<file path="src/rtl/instr_loader.sv">
// LC2K program loader: parses a 16-bit word-count header and big-endian
// 32-bit words from a byte stream into instruction memory, then frees the CPU.
module instr_loader #(
  parameter int ADDR_W = 8
) (
  input  logic              clk,
  input  logic              rst_n,
  input  logic              start,
  input  logic              in_valid,
  input  logic [7:0]        in_data,
  output logic              in_ready,
  output logic              mem_we,
  output logic [ADDR_W-1:0] mem_addr,
  output logic [31:0]       mem_wdata,
  output logic [ADDR_W:0]   word_count,
  output logic              busy,
  output logic              done,
  output logic              error,
  output logic              cpu_hold
);

  typedef enum logic [2:0] {
    S_IDLE,
    S_HDR_HI,
    S_HDR_LO,
    S_DATA,
    S_WRITE,
    S_DONE,
    S_ERR
  } state_e;

  localparam logic [16:0] CAP = 17'(2 ** ADDR_W);

  state_e            state_q, state_d;
  logic [15:0]       cnt_q, cnt_d;
  logic [31:0]       shreg_q, shreg_d;
  logic [1:0]        bidx_q, bidx_d;
  logic [ADDR_W-1:0] wptr_q, wptr_d;
  logic [ADDR_W:0]   wc_q, wc_d;

  logic        acc;
  logic [15:0] n_hdr;
  logic [15:0] wc_ext;

  assign acc    = in_valid & in_ready;
  assign wc_ext = 16'(wc_q) + 16'd1;

  // State and datapath registers; reset aborts any load in flight.
  always_ff @(posedge clk or negedge rst_n) begin
    if (!rst_n) begin
      state_q <= S_IDLE;
      cnt_q   <= '0;
      shreg_q <= '0;
      bidx_q  <= '0;
      wptr_q  <= '0;
      wc_q    <= '0;
    end else begin
      state_q <= state_d;
      cnt_q   <= cnt_d;
      shreg_q <= shreg_d;
      bidx_q  <= bidx_d;
      wptr_q  <= wptr_d;
      wc_q    <= wc_d;
    end
  end

  // Next-state: header parse, byte assembly and per-word write sequencing.
  always_comb begin
    state_d = state_q;
    cnt_d   = cnt_q;
    shreg_d = shreg_q;
    bidx_d  = bidx_q;
    wptr_d  = wptr_q;
    wc_d    = wc_q;
    n_hdr   = {cnt_q[15:8], in_data};
    unique case (state_q)
      S_IDLE, S_DONE, S_ERR: begin
        if (start) begin
          state_d = S_HDR_HI;
          cnt_d   = '0;
          shreg_d = '0;
          bidx_d  = '0;
          wptr_d  = '0;
          wc_d    = '0;
        end
      end
      S_HDR_HI: begin
        if (acc) begin
          cnt_d   = {in_data, 8'h00};
          state_d = S_HDR_LO;
        end
      end
      S_HDR_LO: begin
        if (acc) begin
          cnt_d  = n_hdr;
          bidx_d = '0;
          if (n_hdr == 16'd0) begin
            state_d = S_DONE;
          end else if ({1'b0, n_hdr} > CAP) begin
            state_d = S_ERR;
          end else begin
            state_d = S_DATA;
          end
        end
      end
      S_DATA: begin
        if (acc) begin
          shreg_d = {shreg_q[23:0], in_data};
          bidx_d  = bidx_q + 2'd1;
          if (bidx_q == 2'd3) begin
            state_d = S_WRITE;
          end
        end
      end
      S_WRITE: begin
        wptr_d  = wptr_q + ADDR_W'(1);
        wc_d    = wc_q + (ADDR_W + 1)'(1);
        bidx_d  = '0;
        state_d = (wc_ext == cnt_q) ? S_DONE : S_DATA;
      end
      default: state_d = S_IDLE;
    endcase
  end

  // Outputs decoded purely from registered state.
  always_comb begin
    in_ready   = 1'b0;
    mem_we     = 1'b0;
    mem_addr   = '0;
    mem_wdata  = '0;
    busy       = 1'b0;
    done       = 1'b0;
    error      = 1'b0;
    cpu_hold   = 1'b1;
    word_count = wc_q;
    unique case (state_q)
      S_HDR_HI, S_HDR_LO, S_DATA: begin
        in_ready = 1'b1;
        busy     = 1'b1;
      end
      S_WRITE: begin
        busy      = 1'b1;
        mem_we    = 1'b1;
        mem_addr  = wptr_q;
        mem_wdata = shreg_q;
      end
      S_DONE: begin
        done     = 1'b1;
        cpu_hold = 1'b0;
      end
      S_ERR: error = 1'b1;
      default: ;
    endcase
  end

endmodule

</file>
<file path="config.mk">
export PLATFORM = ihp-sg13g2
export DESIGN_NAME = instr_loader
export DESIGN_NICKNAME = d
export VERILOG_FILES = /design/src/rtl/instr_loader.sv
export SDC_FILE = /design/constraint.sdc
export NUM_CORES = 1
export LEC_CHECK = 0
export ABC_AREA = 0
export BUFFER_PORTS_ARGS = -buffer_cell sg13g2_buf_4
export CAP_MARGIN = 20
export CORE_ASPECT_RATIO = 0.9
export CORE_MARGIN = 24
export CORE_UTILIZATION = 35
export DETAILED_ROUTE_END_ITERATION = 10
export PLACE_DENSITY = 0.52
export SKIP_CTS_REPAIR_TIMING = 1
export SLEW_MARGIN = 0
export SYNTH_ARGS = -nofsm -noshare
export SYNTH_HDL_FRONTEND = slang
export SYNTH_SLANG_ARGS = --single-unit
</file>
<file path="constraint.sdc">
create_clock -name clk -period 2.5 [get_ports clk]
set_input_delay 0.125 -clock clk [delete_from_list [all_inputs] [get_ports clk]]
set_output_delay 0.125 -clock clk [all_outputs]
set_load 0.02 [all_outputs]
</file>
==> flow_metrics.py, run 1 <==
metrics = {
    "cells_and_area": {
        "fillers": 1140,
        "multi_input_area_sq_mm": 0.00274,
        "fin_nets": 547,
        "drive_gt1_share_pct": 16.4,
        "regArea_sq_mm": 0.00343,
        "area_growth_pct": 27.4,
        "fin_area_sq_mm": 0.00854,
        "antenna_cells": 0,
    },
    "cts": {
        "clkSlewWorstSetupHoldPaths_ns": 0.03,
        "root_buffer": "buf_8",
        "cts.sinks": 70,
        "cts_tree": "built",
        "cts-buffers-inserted": 17,
        "htreeDepth": 4,
        "insertion_delay_ns": 0.30,
        "clockBufferDepth": 2,
    },
    "critical_path": {
        "critPathLaunchType": "flop",
        "worstPathRequired_ns": 2.38,
        "worstReg2RegEnd": "shreg_q[27]$_DFFE_PN0P_",
        "worstSetupPathType": "flop to primary output",
        "r2r_cells": 10,
        "crit_fanout": 8,
        "worstSetupStartpoint": "state_q[0]$_DFFE_PN0P_",
        "r2r-start": "state_q[2]$_DFFE_PN0P_",
        "worstPathArrival_ns": 1.57,
        "crit_end": "mem_wdata[30]",
        "end_kind": "primary output",
        "rrSetupSlack_ns": 0.84,
    },
    "routing": {
        "via_per_inst": 5.91,
        "wl_per_cell_um": 25.9,
        "ant_nets": 0,
        "drc": 0,
        "vias": 3210,
        "routed_wl_mm": 14.1,
        "drt_first_pass_iters": 4,
        "drtIter0Drc": 147,
    },
    "placed_design": {
        "dpl_cell_area_sq_mm": 0.00772,
        "hpwl_mm": 11.0,
        "dpl_worst_slack_ns": 0.860,
        "routabilityCongestion": 0.492,
        "port_buffers": 66,
    },
    "floorplan": {
        "io_pins": 67,
        "row_count": 34,
        "taps": 0,
        "start_util_pct": 35.8,
        "die_y_um": 179,
        "core_area_sq_mm": 0.0187,
        "die_area_sq_mm": 0.0348,
        "die-width_um": 194,
    },
    "synthesis": {
        "syn_avg_cell_area_sq_um": 15.5,
        "synth_nets": 444,
        "yosysMostFrequentCell": "dfrbpq_1",
        "synth_top_area_share_pct": 51.2,
        "ys_types": 34,
        "synthFlopType": "dfrbpq_1",
        "syn_inst": 432,
        "yosys.area.top_type": "dfrbpq_1",
        "syn_area_sq_mm": 0.00670,
        "netlist_top_cells_count": "70 x dfrbpq_1, 53 x inv_1, 46 x o21ai_1",
        "yosysSeqAreaShare_pct": 51.2,
        "synth_seq_cells": 70,
        "synth_warnings": 1,
        "synth.area.top_cells": "dfrbpq_1 51%, a22oi_1 6.6%, o21ai_1 6.2%, and2_1 5.8%, inv_1 4.3%",
    },
    "pwr": {
        "power_switching_share_pct": 26.2,
        "pwr-share-seq_pct": 46.8,
        "pwr-share-comb_pct": 22.2,
        "leakage_nw": 688,
        "power_density_mw_per_mm2": 514,
        "power.switching_mw": 1.15,
        "clkPwrFrac_pct": 31.0,
        "peakVddDrop_mv": 8.29,
        "p_int_mw": 3.24,
    },
    "timing": {
        "drv_slew": 0,
        "period_needed_ns": 1.70,
        "drv_fanout": 1,
        "setup_viol": 0,
        "period_share_pct": 67.9,
        "finalHoldViolations": 0,
        "worst_clock_skew_ns": 0.00907,
        "setup_slack_ns": 0.802,
        "worst_pin_slew_ns": 0.424,
        "rsz0062_at_grt": "false",
        "relSlewSlack_pct": 83.1,
        "tns_ns": 0,
        "holdWs_ns": 0.0158,
        "fmax_mhz": 589,
    },
    "run_status": {
        "violations": "max-fanout violations",
        "status": "finished with violations",
    },
    "global_routing": {
        "grt_pass1_vias": 3488,
        "grtUsagemetal4_pct": 0,
        "grt_max_degree": 17,
        "antenna_found_initial": 0,
        "grt_use_total_pct": 5.75,
        "grt-ovfl-total": 0,
        "metal2_usage_pct": 13.3,
        "use_metal3_pct": 10.0,
        "grt-busiest-layer": "Metal2",
        "grt_pass1_wl_mm": 22.6,
    },
    "job": {
        "drv_cap": 0,
    },
    "min_path": {
        "hp-class": "primary input to flop",
    },
}
## sequential cells by signal (all words and copies together) (netlist names)
signal and flops:
shreg_q 32, cnt_q 16, word_count 9, wptr_q 8
state_q 3, bidx_q 2
## placed cells by master (no fill, tap or decap), types with 5 or more instances in the layout
cell type / synthesis / layout
nand2b_1: 6 / 6
dfrbpq_1: 70 / 70
a21oi_1: 12 / 12
inv_1: 53 / 63
and2_1: 43 / 43
buf_1: 13 / 41
nor2_1: 26 / 26
buf_4: 0 / 66
nor2b_1: 5 / 5
a22oi_1: 41 / 41
nand3_1: 12 / 12
o21ai_1: 46 / 46
nor3_1: 9 / 9
nand2_1: 36 / 36
nor4_1: 5 / 5
buf_16: 0 / 16
xnor2_1: 9 / 9
## through the flow
step | cells | power (mW) | util, %
6_report | 543 | 4.39 | 45.7
3_3_place_gp | 515 | 3.03 | 41.3
5_1_grt | 543 | 4.62 | 45.7
2_1_floorplan | 432 | 2.71 | -
4_1_cts | 542 | 4.42 | 45.6
3_5_place_dp | 515 | 3.04 | 41.3
## cells by family (layout without fill, tap and decap cells)
group                     after synthesis  count (layout)  share of synthesized area, %
AOI/OAI and AO/OA                     107             107                          16.1
DFF                                    70              70                          51.2
muxes                                   3               3                         0.813
buffers and inverters                  78             189                          7.96
and+or+nand+nor                       163             163                          21.5
xor gates and xnor gates               11              11                          2.38
## worst min path at each step
stage                            end  cells after the start             startpoint  slack (ns)
4_1_cts         cnt_q[6]$_DFFE_PN0P_                      3             in_data[6]      0.0009
3_3_place_gp   wptr_q[7]$_DFFE_PN0P_                      1  wptr_q[7]$_DFFE_PN0P_        0.29
6_report        cnt_q[4]$_DFFE_PN0P_                      3             in_data[4]        0.02
2_1_floorplan  bidx_q[0]$_DFFE_PN0P_                      0                  rst_n        0.22
5_1_grt         cnt_q[1]$_DFFE_PN0P_                      3             in_data[1]        0.01
3_5_place_dp   wptr_q[7]$_DFFE_PN0P_                      1  wptr_q[7]$_DFFE_PN0P_        0.29
## worst max-delay path, stage by stage (launching register included)
cell,delay [ns]
dfrbpq_1,0.22
nor2_1,0.16
nand2_2,0.09
inv_2,0.11
buf_1,0.17
buf_1,0.16
buf_1,0.16
and2_1,0.12
buf_4,0.10
## layer usage
metal   routed length (um)  share of wire (%)  up-vias
Metal1                   -                  -     1726
Metal5                   0                  0        -
Metal2                7100                 50     1454
Metal3                6810                 48       30
Metal4                 152                1.1        0
## cell type report
| type | count | share of cell area [%] |
|---|---|---|
| clock buffer | 17 | 8.78 |
| clock inverter | 10 | 0.637 |
| inverter | 54 | 3.46 |
| multi-input combinational | 284 | 32.1 |
| sequential | 70 | 40.2 |
| timing repair buffer | 108 | 14.9 |
## power groups by stage
stage | clock network, mW | logic [mW] | registers, mW
2_1_floorplan | 0 | 0.699 | 2.01
3_3_place_gp | 0 | 0.963 | 2.07
3_5_place_dp | 0 | 0.974 | 2.07
4_1_cts | 1.39 | 0.979 | 2.06
5_1_grt | 1.43 | 1.10 | 2.09
6_report | 1.36 | 0.974 | 2.06
Power figures use the tool's default switching activity.
==> run 2: changes to the inputs <==
--- a/config.mk
+++ b/config.mk
@@ -12,7 +12,7 @@
 export CORE_MARGIN = 24
 export CORE_UTILIZATION = 35
 export DETAILED_ROUTE_END_ITERATION = 10
-export PLACE_DENSITY = 0.52
+export PLACE_DENSITY = 0.55
 export SKIP_CTS_REPAIR_TIMING = 1
 export SLEW_MARGIN = 0
 export SYNTH_ARGS = -nofsm -noshare
==> constraint.sdc (replaced) <==
create_clock -name clk -period 1.4 [get_ports clk]
set_input_delay 0.07 -clock clk [delete_from_list [all_inputs] [get_ports clk]]
set_output_delay 0.07 -clock clk [all_outputs]
set_load 0.02 [all_outputs]
==> run 2 against run 1 <==
Compared with the run above: the flow still finishes with violations (max-fanout violations); clock-buffer cell count stayed put; sequential share of layout area is 1.7 points lower; clock power rose by 79%; setup slack got worse by 0.70 ns; via count up 4.2%; first-iteration DRC count rose by 20%; sequential cell count is the same; routed wire length grew 0.78%; highest routed layer unchanged.
==> flow_metrics.py, run 2 (synthesis gave the netlist of run 1 again) <==
metrics = {
    "pwr": {
        "power_mw": 8.02,
        "power_density_mw_per_mm2": 898,
        "leakage_nw": 672,
        "peakVddDrop_mv": 16.7,
    },
    "floorplan": {
        "io_pins": 67,
        "row_count": 34,
        "taps": 0,
        "die_area_sq_mm": 0.0348,
        "core_area_sq_mm": 0.0187,
        "die-width_um": 194,
        "start_util_pct": 35.8,
        "die_y_um": 179,
    },
    "timing": {
        "period_needed_ns": 1.30,
        "tns_ns": 0,
        "drv_fanout": 1,
        "relSlewSlack_pct": 90.4,
        "finalHoldViolations": 0,
        "rsz0062_at_grt": "false",
        "worst_pin_slew_ns": 0.241,
        "drv_slew": 0,
        "setup_viol": 0,
        "period_share_pct": 92.5,
        "fmax_mhz": 772,
        "holdWs_ns": 0.0464,
        "worst_clock_skew_ns": 0.00620,
    },
    "run_status": {
        "violations": "max-fanout violations",
        "status": "finished with violations",
    },
    "critical_path": {
        "worstPathRequired_ns": 1.33,
        "r2r-start": "word_count[1]$_DFFE_PN0P_",
        "crit_fanout": 8,
        "worstSetupPathType": "flop to primary output",
        "worstReg2RegEnd": "state_q[2]$_DFFE_PN0P_",
        "worstPathArrival_ns": 1.23,
        "critPathLaunchType": "flop",
        "end_kind": "primary output",
        "rrSetupSlack_ns": 0.15,
        "r2r_cells": 7,
    },
    "cells_and_area": {
        "fin_nets": 581,
        "layout_common_cells": "67 x dfrbpq_1, 67 x buf_4, 63 x inv_1",
        "drive_gt1_share_pct": 17.5,
        "regMostFlops": "shreg_q",
        "fin_area_sq_mm": 0.00893,
        "antenna_cells": 0,
        "fillers": 1114,
        "area_growth_pct": 33.3,
        "largest_reg_flops": 32,
    },
    "global_routing": {
        "grt-ovfl-total": 0,
        "grt_max_degree": 17,
        "use_metal3_pct": 10.0,
        "grt_pass1_vias": 3500,
        "grtUsagemetal4_pct": 0,
        "antenna_found_initial": 0,
        "metal2_usage_pct": 13.3,
        "grt_use_total_pct": 5.73,
        "grt_pass1_wl_mm": 22.5,
        "grt-busiest-layer": "Metal2",
    },
    "min_path": {
        "hp-class": "primary input to flop",
        "holdPathEnd": "bidx_q[1]$_DFFE_PN0P_",
        "holdPathStages": 4,
        "min_from": "in_valid",
    },
    "placed_design": {
        "hpwl_mm": 11.2,
        "port_buffers": 66,
        "routabilityCongestion": 0.514,
        "dpl_cell_area_sq_mm": 0.00795,
    },
    "routing": {
        "wl_metal3_mm": 6.85,
        "routed_wl_mm": 14.2,
        "via_per_inst": 5.80,
        "drtIter0Drc": 176,
        "drt_first_pass_iters": 4,
        "metal2Wirelength_mm": 7.21,
        "drc": 0,
        "metal4_length_um": 107,
        "ant_nets": 0,
        "vias": 3345,
        "wl_per_cell_um": 24.6,
    },
    "cts": {
        "htreeDepth": 4,
        "cts.sinks": 70,
        "cts-buffers-inserted": 17,
        "root_buffer": "buf_8",
        "cts_tree": "built",
        "insertion_delay_ns": 0.29,
        "clkSlewWorstSetupHoldPaths_ns": 0.03,
        "clockBufferDepth": 2,
    },
    "job": {
        "drv_cap": 0,
    },
}
run 2: changes by cell type in the layout (fill, tap and decap cells not counted):
cell,change
nor2_1,-1
buf_2,+4
dfrbpq_1,-3
dlygate4sd3_1,+8
inv_2,-1
buf_8,+3
buf_4,+1
inv_4,+1
dfrbpq_2,+3
nor2_2,+1
buf_1,+18
run 2: how the worst max path moves through the flow:
stage / endpoint / start / slack, ns
5_1_grt: mem_addr[1] / state_q[0]$_DFFE_PN0P_ / 0.002
4_1_cts: mem_wdata[30] / state_q[0]$_DFFE_PN0P_ / -0.13
6_report: mem_wdata[8] / state_q[0]$_DFFE_PN0P_ / 0.10
3_3_place_gp: wptr_q[2]$_DFFE_PN0P_ / state_q[2]$_DFFE_PN0P_ / 0.13
2_1_floorplan: state_q[2]$_DFFE_PN0P_ / word_count[0]$_DFFE_PN0P_ / 0.14
3_5_place_dp: wptr_q[1]$_DFFE_PN0P_ / state_q[2]$_DFFE_PN0P_ / 0.12
run 2: stage by stage:
| step | setup WS, ns | instances | utilization, % |
|---|---|---|---|
| 2_1_floorplan | 0.144 | 432 | - |
| 3_3_place_gp | 0.127 | 539 | 42.5 |
| 3_5_place_dp | 0.119 | 539 | 42.5 |
| 4_1_cts | -0.134 | 566 | 46.8 |
| 5_1_grt | 0.00171 | 577 | 47.8 |
| 6_report | 0.105 | 577 | 47.8 |
run 2: layer usage:
metal | up-vias | part of all wire, %
Metal5 | - | 0
Metal1 | 1798 | -
Metal2 | 1515 | 51
Metal3 | 32 | 48
Metal4 | 0 | 0.75
run 2: final cells by class:
| type | count | area, sq um | area share, % |
|---|---|---|---|
| sequential | 70 | 3430 | 38.4 |
| inverter | 54 | 299 | 3.35 |
| clock buffer | 17 | 749 | 8.39 |
| multi-input combinational | 284 | 2740 | 30.7 |
| clock inverter | 10 | 54.4 | 0.609 |
| timing repair buffer | 142 | 1650 | 18.5 |
run 2: power by group:
group / internal, mW / switching, mW / total (mW)
combinational: 0.799 / 1.09 / 1.89
sequential: 3.39 / 0.309 / 3.70
clock: 1.73 / 0.703 / 2.43
total: 5.92 / 2.10 / 8.02
run 2: critical path, cell delays in order (launching register included):
cell and delay [ns]:
dfrbpq_2 0.22, nor2_2 0.11, nand2_2 0.11, inv_4 0.08
buf_8 0.10, buf_1 0.10, and2_1 0.11, buf_4 0.10
==> run 3: changes to the inputs <==
--- a/config.mk
+++ b/config.mk
@@ -9,7 +9,6 @@
 export BUFFER_PORTS_ARGS = -buffer_cell sg13g2_buf_4
 export CAP_MARGIN = 20
 export CORE_ASPECT_RATIO = 0.9
-export CORE_MARGIN = 24
 export CORE_UTILIZATION = 35
 export DETAILED_ROUTE_END_ITERATION = 10
 export PLACE_DENSITY = 0.55
==> run 3 against run 2 <==
Compared with the run above: the flow still finishes with violations (max-fanout violations); total power down 0.40%; clock skew down 0.0044 ns; worst hold slack better by 0.0066 ns; fmax down 0.70%; setup slack worse by 0.0092 ns; die area down 13%; design area about the same; routed wire length down 2.8%; sequential cell count unchanged; critical path depth unchanged; register-to-register slack worse by 0.05 ns; critical path type is now flop to flop.
==> flow_metrics.py, run 3 (synthesis gave the netlist of run 1 again) <==
metrics = {
    "cells_and_area": {
        "antenna_cells": 0,
        "layout_common_cells": "70 x buf_4, 68 x dfrbpq_1, 63 x inv_1",
        "regMostFlops": "shreg_q",
        "final_common_cell": "buf_4",
        "final_cells": 576,
        "drive_gt1_share_pct": 19.1,
        "largest_reg_flops": 32,
        "area_growth_pct": 33.2,
        "fin_nets": 580,
        "final_core_util_pct": 47.8,
    },
    "critical_path": {
        "end_kind": "flop",
        "worstSetupPathType": "flop to flop",
        "worstPathArrival_ns": 1.46,
        "crit_fanout": 7,
        "critPathLaunchType": "flop",
        "worstPathRequired_ns": 1.56,
        "rrSetupSlack_ns": 0.1,
    },
    "placed_design": {
        "hpwl_mm": 10.7,
        "port_buffers": 66,
        "placed_cells_incl_taps": 538,
        "routabilityCongestion": 0.502,
    },
    "pwr": {
        "leakage_nw": 670,
        "peakVddDrop_mv": 10.3,
        "clkPwrFrac_pct": 30.3,
        "pwr-share-seq_pct": 46.0,
        "power_density_mw_per_mm2": 895,
        "pwr-share-comb_pct": 23.7,
        "power_switching_share_pct": 26.1,
        "power.switching_mw": 2.08,
        "p_int_mw": 5.90,
    },
    "run_status": {
        "violations": "max-fanout violations",
        "status": "finished with violations",
    },
    "timing": {
        "worst_pin_slew_ns": 0.303,
        "finalHoldViolations": 0,
        "drv_slew": 0,
        "fmax_mhz": 767,
        "rsz0062_at_grt": "false",
        "period_needed_ns": 1.30,
        "setup_viol": 0,
        "period_share_pct": 93.2,
        "drv_fanout": 1,
        "worst_clock_skew_ns": 0.00182,
        "relSlewSlack_pct": 87.9,
    },
    "routing": {
        "wl_metal3_mm": 6.45,
        "drt_first_pass_iters": 4,
        "metal2Wirelength_mm": 7.14,
        "vias": 3286,
        "routed_wl_mm": 13.8,
        "ant_nets": 0,
        "drtIter0Drc": 154,
        "via_per_inst": 5.70,
        "wl_per_cell_um": 23.9,
        "drc": 0,
        "metal4_length_um": 189,
    },
    "global_routing": {
        "metal2_usage_pct": 15.2,
        "grt_pass1_wl_mm": 22.5,
        "grt_pass1_vias": 3474,
        "grt-busiest-layer": "Metal2",
        "use_metal3_pct": 10.8,
        "antenna_found_initial": 0,
        "grt_max_degree": 17,
        "grt-ovfl-total": 0,
        "grtUsagemetal4_pct": 0.164,
        "grt_use_total_pct": 6.42,
    },
    "cts": {
        "cts_tree": "built",
        "htreeDepth": 4,
        "cts-buffers-inserted": 17,
        "clockBufferDepth": 2,
        "insertion_delay_ns": 0.29,
        "clkSlewWorstSetupHoldPaths_ns": 0.03,
        "root_buffer": "buf_8",
        "cts.sinks": 70,
    },
    "min_path": {
        "hp-class": "primary input to flop",
    },
    "floorplan": {
        "die_area_sq_mm": 0.0301,
        "io_pins": 67,
        "die_y_um": 166,
        "taps": 0,
        "start_util_pct": 35.8,
        "row_count": 34,
        "die-width_um": 181,
        "core_area_sq_mm": 0.0187,
    },
    "job": {
        "drv_cap": 0,
    },
}
## run 3: changes by cell type in the layout (fill, tap and decap cells not counted), moves of 2 or more
cell,before,now
buf_1,59,48
buf_2,4,13
buf_4,67,70
buf_8,4,2
## run 3: critical path, stage by stage, from the launching register on
cell and delay [ns]:
dfrbpq_1 0.18, buf_1 0.14, and3_1 0.19, and3_2 0.18
xnor2_1 0.13, and3_1 0.15, nand4_1 0.11, o21ai_1 0.11
## run 3: through the flow
step / hold slack, ns / instance area (sq um) / setup WS (ns) / setup TNS [ns] / power, mW
after floorplan: 0.166 / 6700 / 0.144 / 0 / 4.84
after global placement: 0.252 / 7920 / 0.170 / 0 / 5.52
after detailed placement: 0.251 / 7920 / 0.0844 / 0 / 5.54
after CTS: -0.0558 / 8720 / -0.0905 / -1.72 / 8.00
after global routing: 0.0552 / 8930 / 0.0145 / 0 / 8.41
final: 0.0530 / 8930 / 0.0957 / 0 / 7.99
## run 3: power groups by stage
stage          sequential, mW  combinational (mW)  clock (mW)
3_3_place_gp             3.69                1.83           0
3_5_place_dp             3.69                1.85           0
6_report                 3.67                1.89        2.42
4_1_cts                  3.67                1.86        2.46
2_1_floorplan            3.59                1.25           0
5_1_grt                  3.73                2.11        2.57
## run 3: layout make-up
type,instances,area [sq um]
timing repair buffer,141,1650
multi-input combinational,284,2740
inverter,54,296
clock buffer,17,749
sequential,70,3430
fill,1116,9770
clock inverter,10,54.4
## run 3: worst paths after layout
check / startpoint / to / depth (start not counted)
worst min-delay path: in_valid / bidx_q[1]$_DFFE_PN0P_ / 4
worst max register to register: word_count[0]$_DFFE_PN0P_ / state_q[2]$_DFFE_PN0P_ / 7
min in group asynchronous: rst_n / cnt_q[13]$_DFFE_PN0P_ / 2
max in group asynchronous: rst_n / wptr_q[0]$_DFFE_PN0P_ / 4
worst max-delay path: word_count[0]$_DFFE_PN0P_ / state_q[2]$_DFFE_PN0P_ / 7
worst min register to register: wptr_q[7]$_DFFE_PN0P_ / wptr_q[7]$_DFFE_PN0P_ / 1
## run 3: layer usage
layer,up-vias,share of wire [%]
Metal1,1795,-
Metal2,1456,52
Metal3,35,47
Metal4,0,1.4
Metal5,-,0
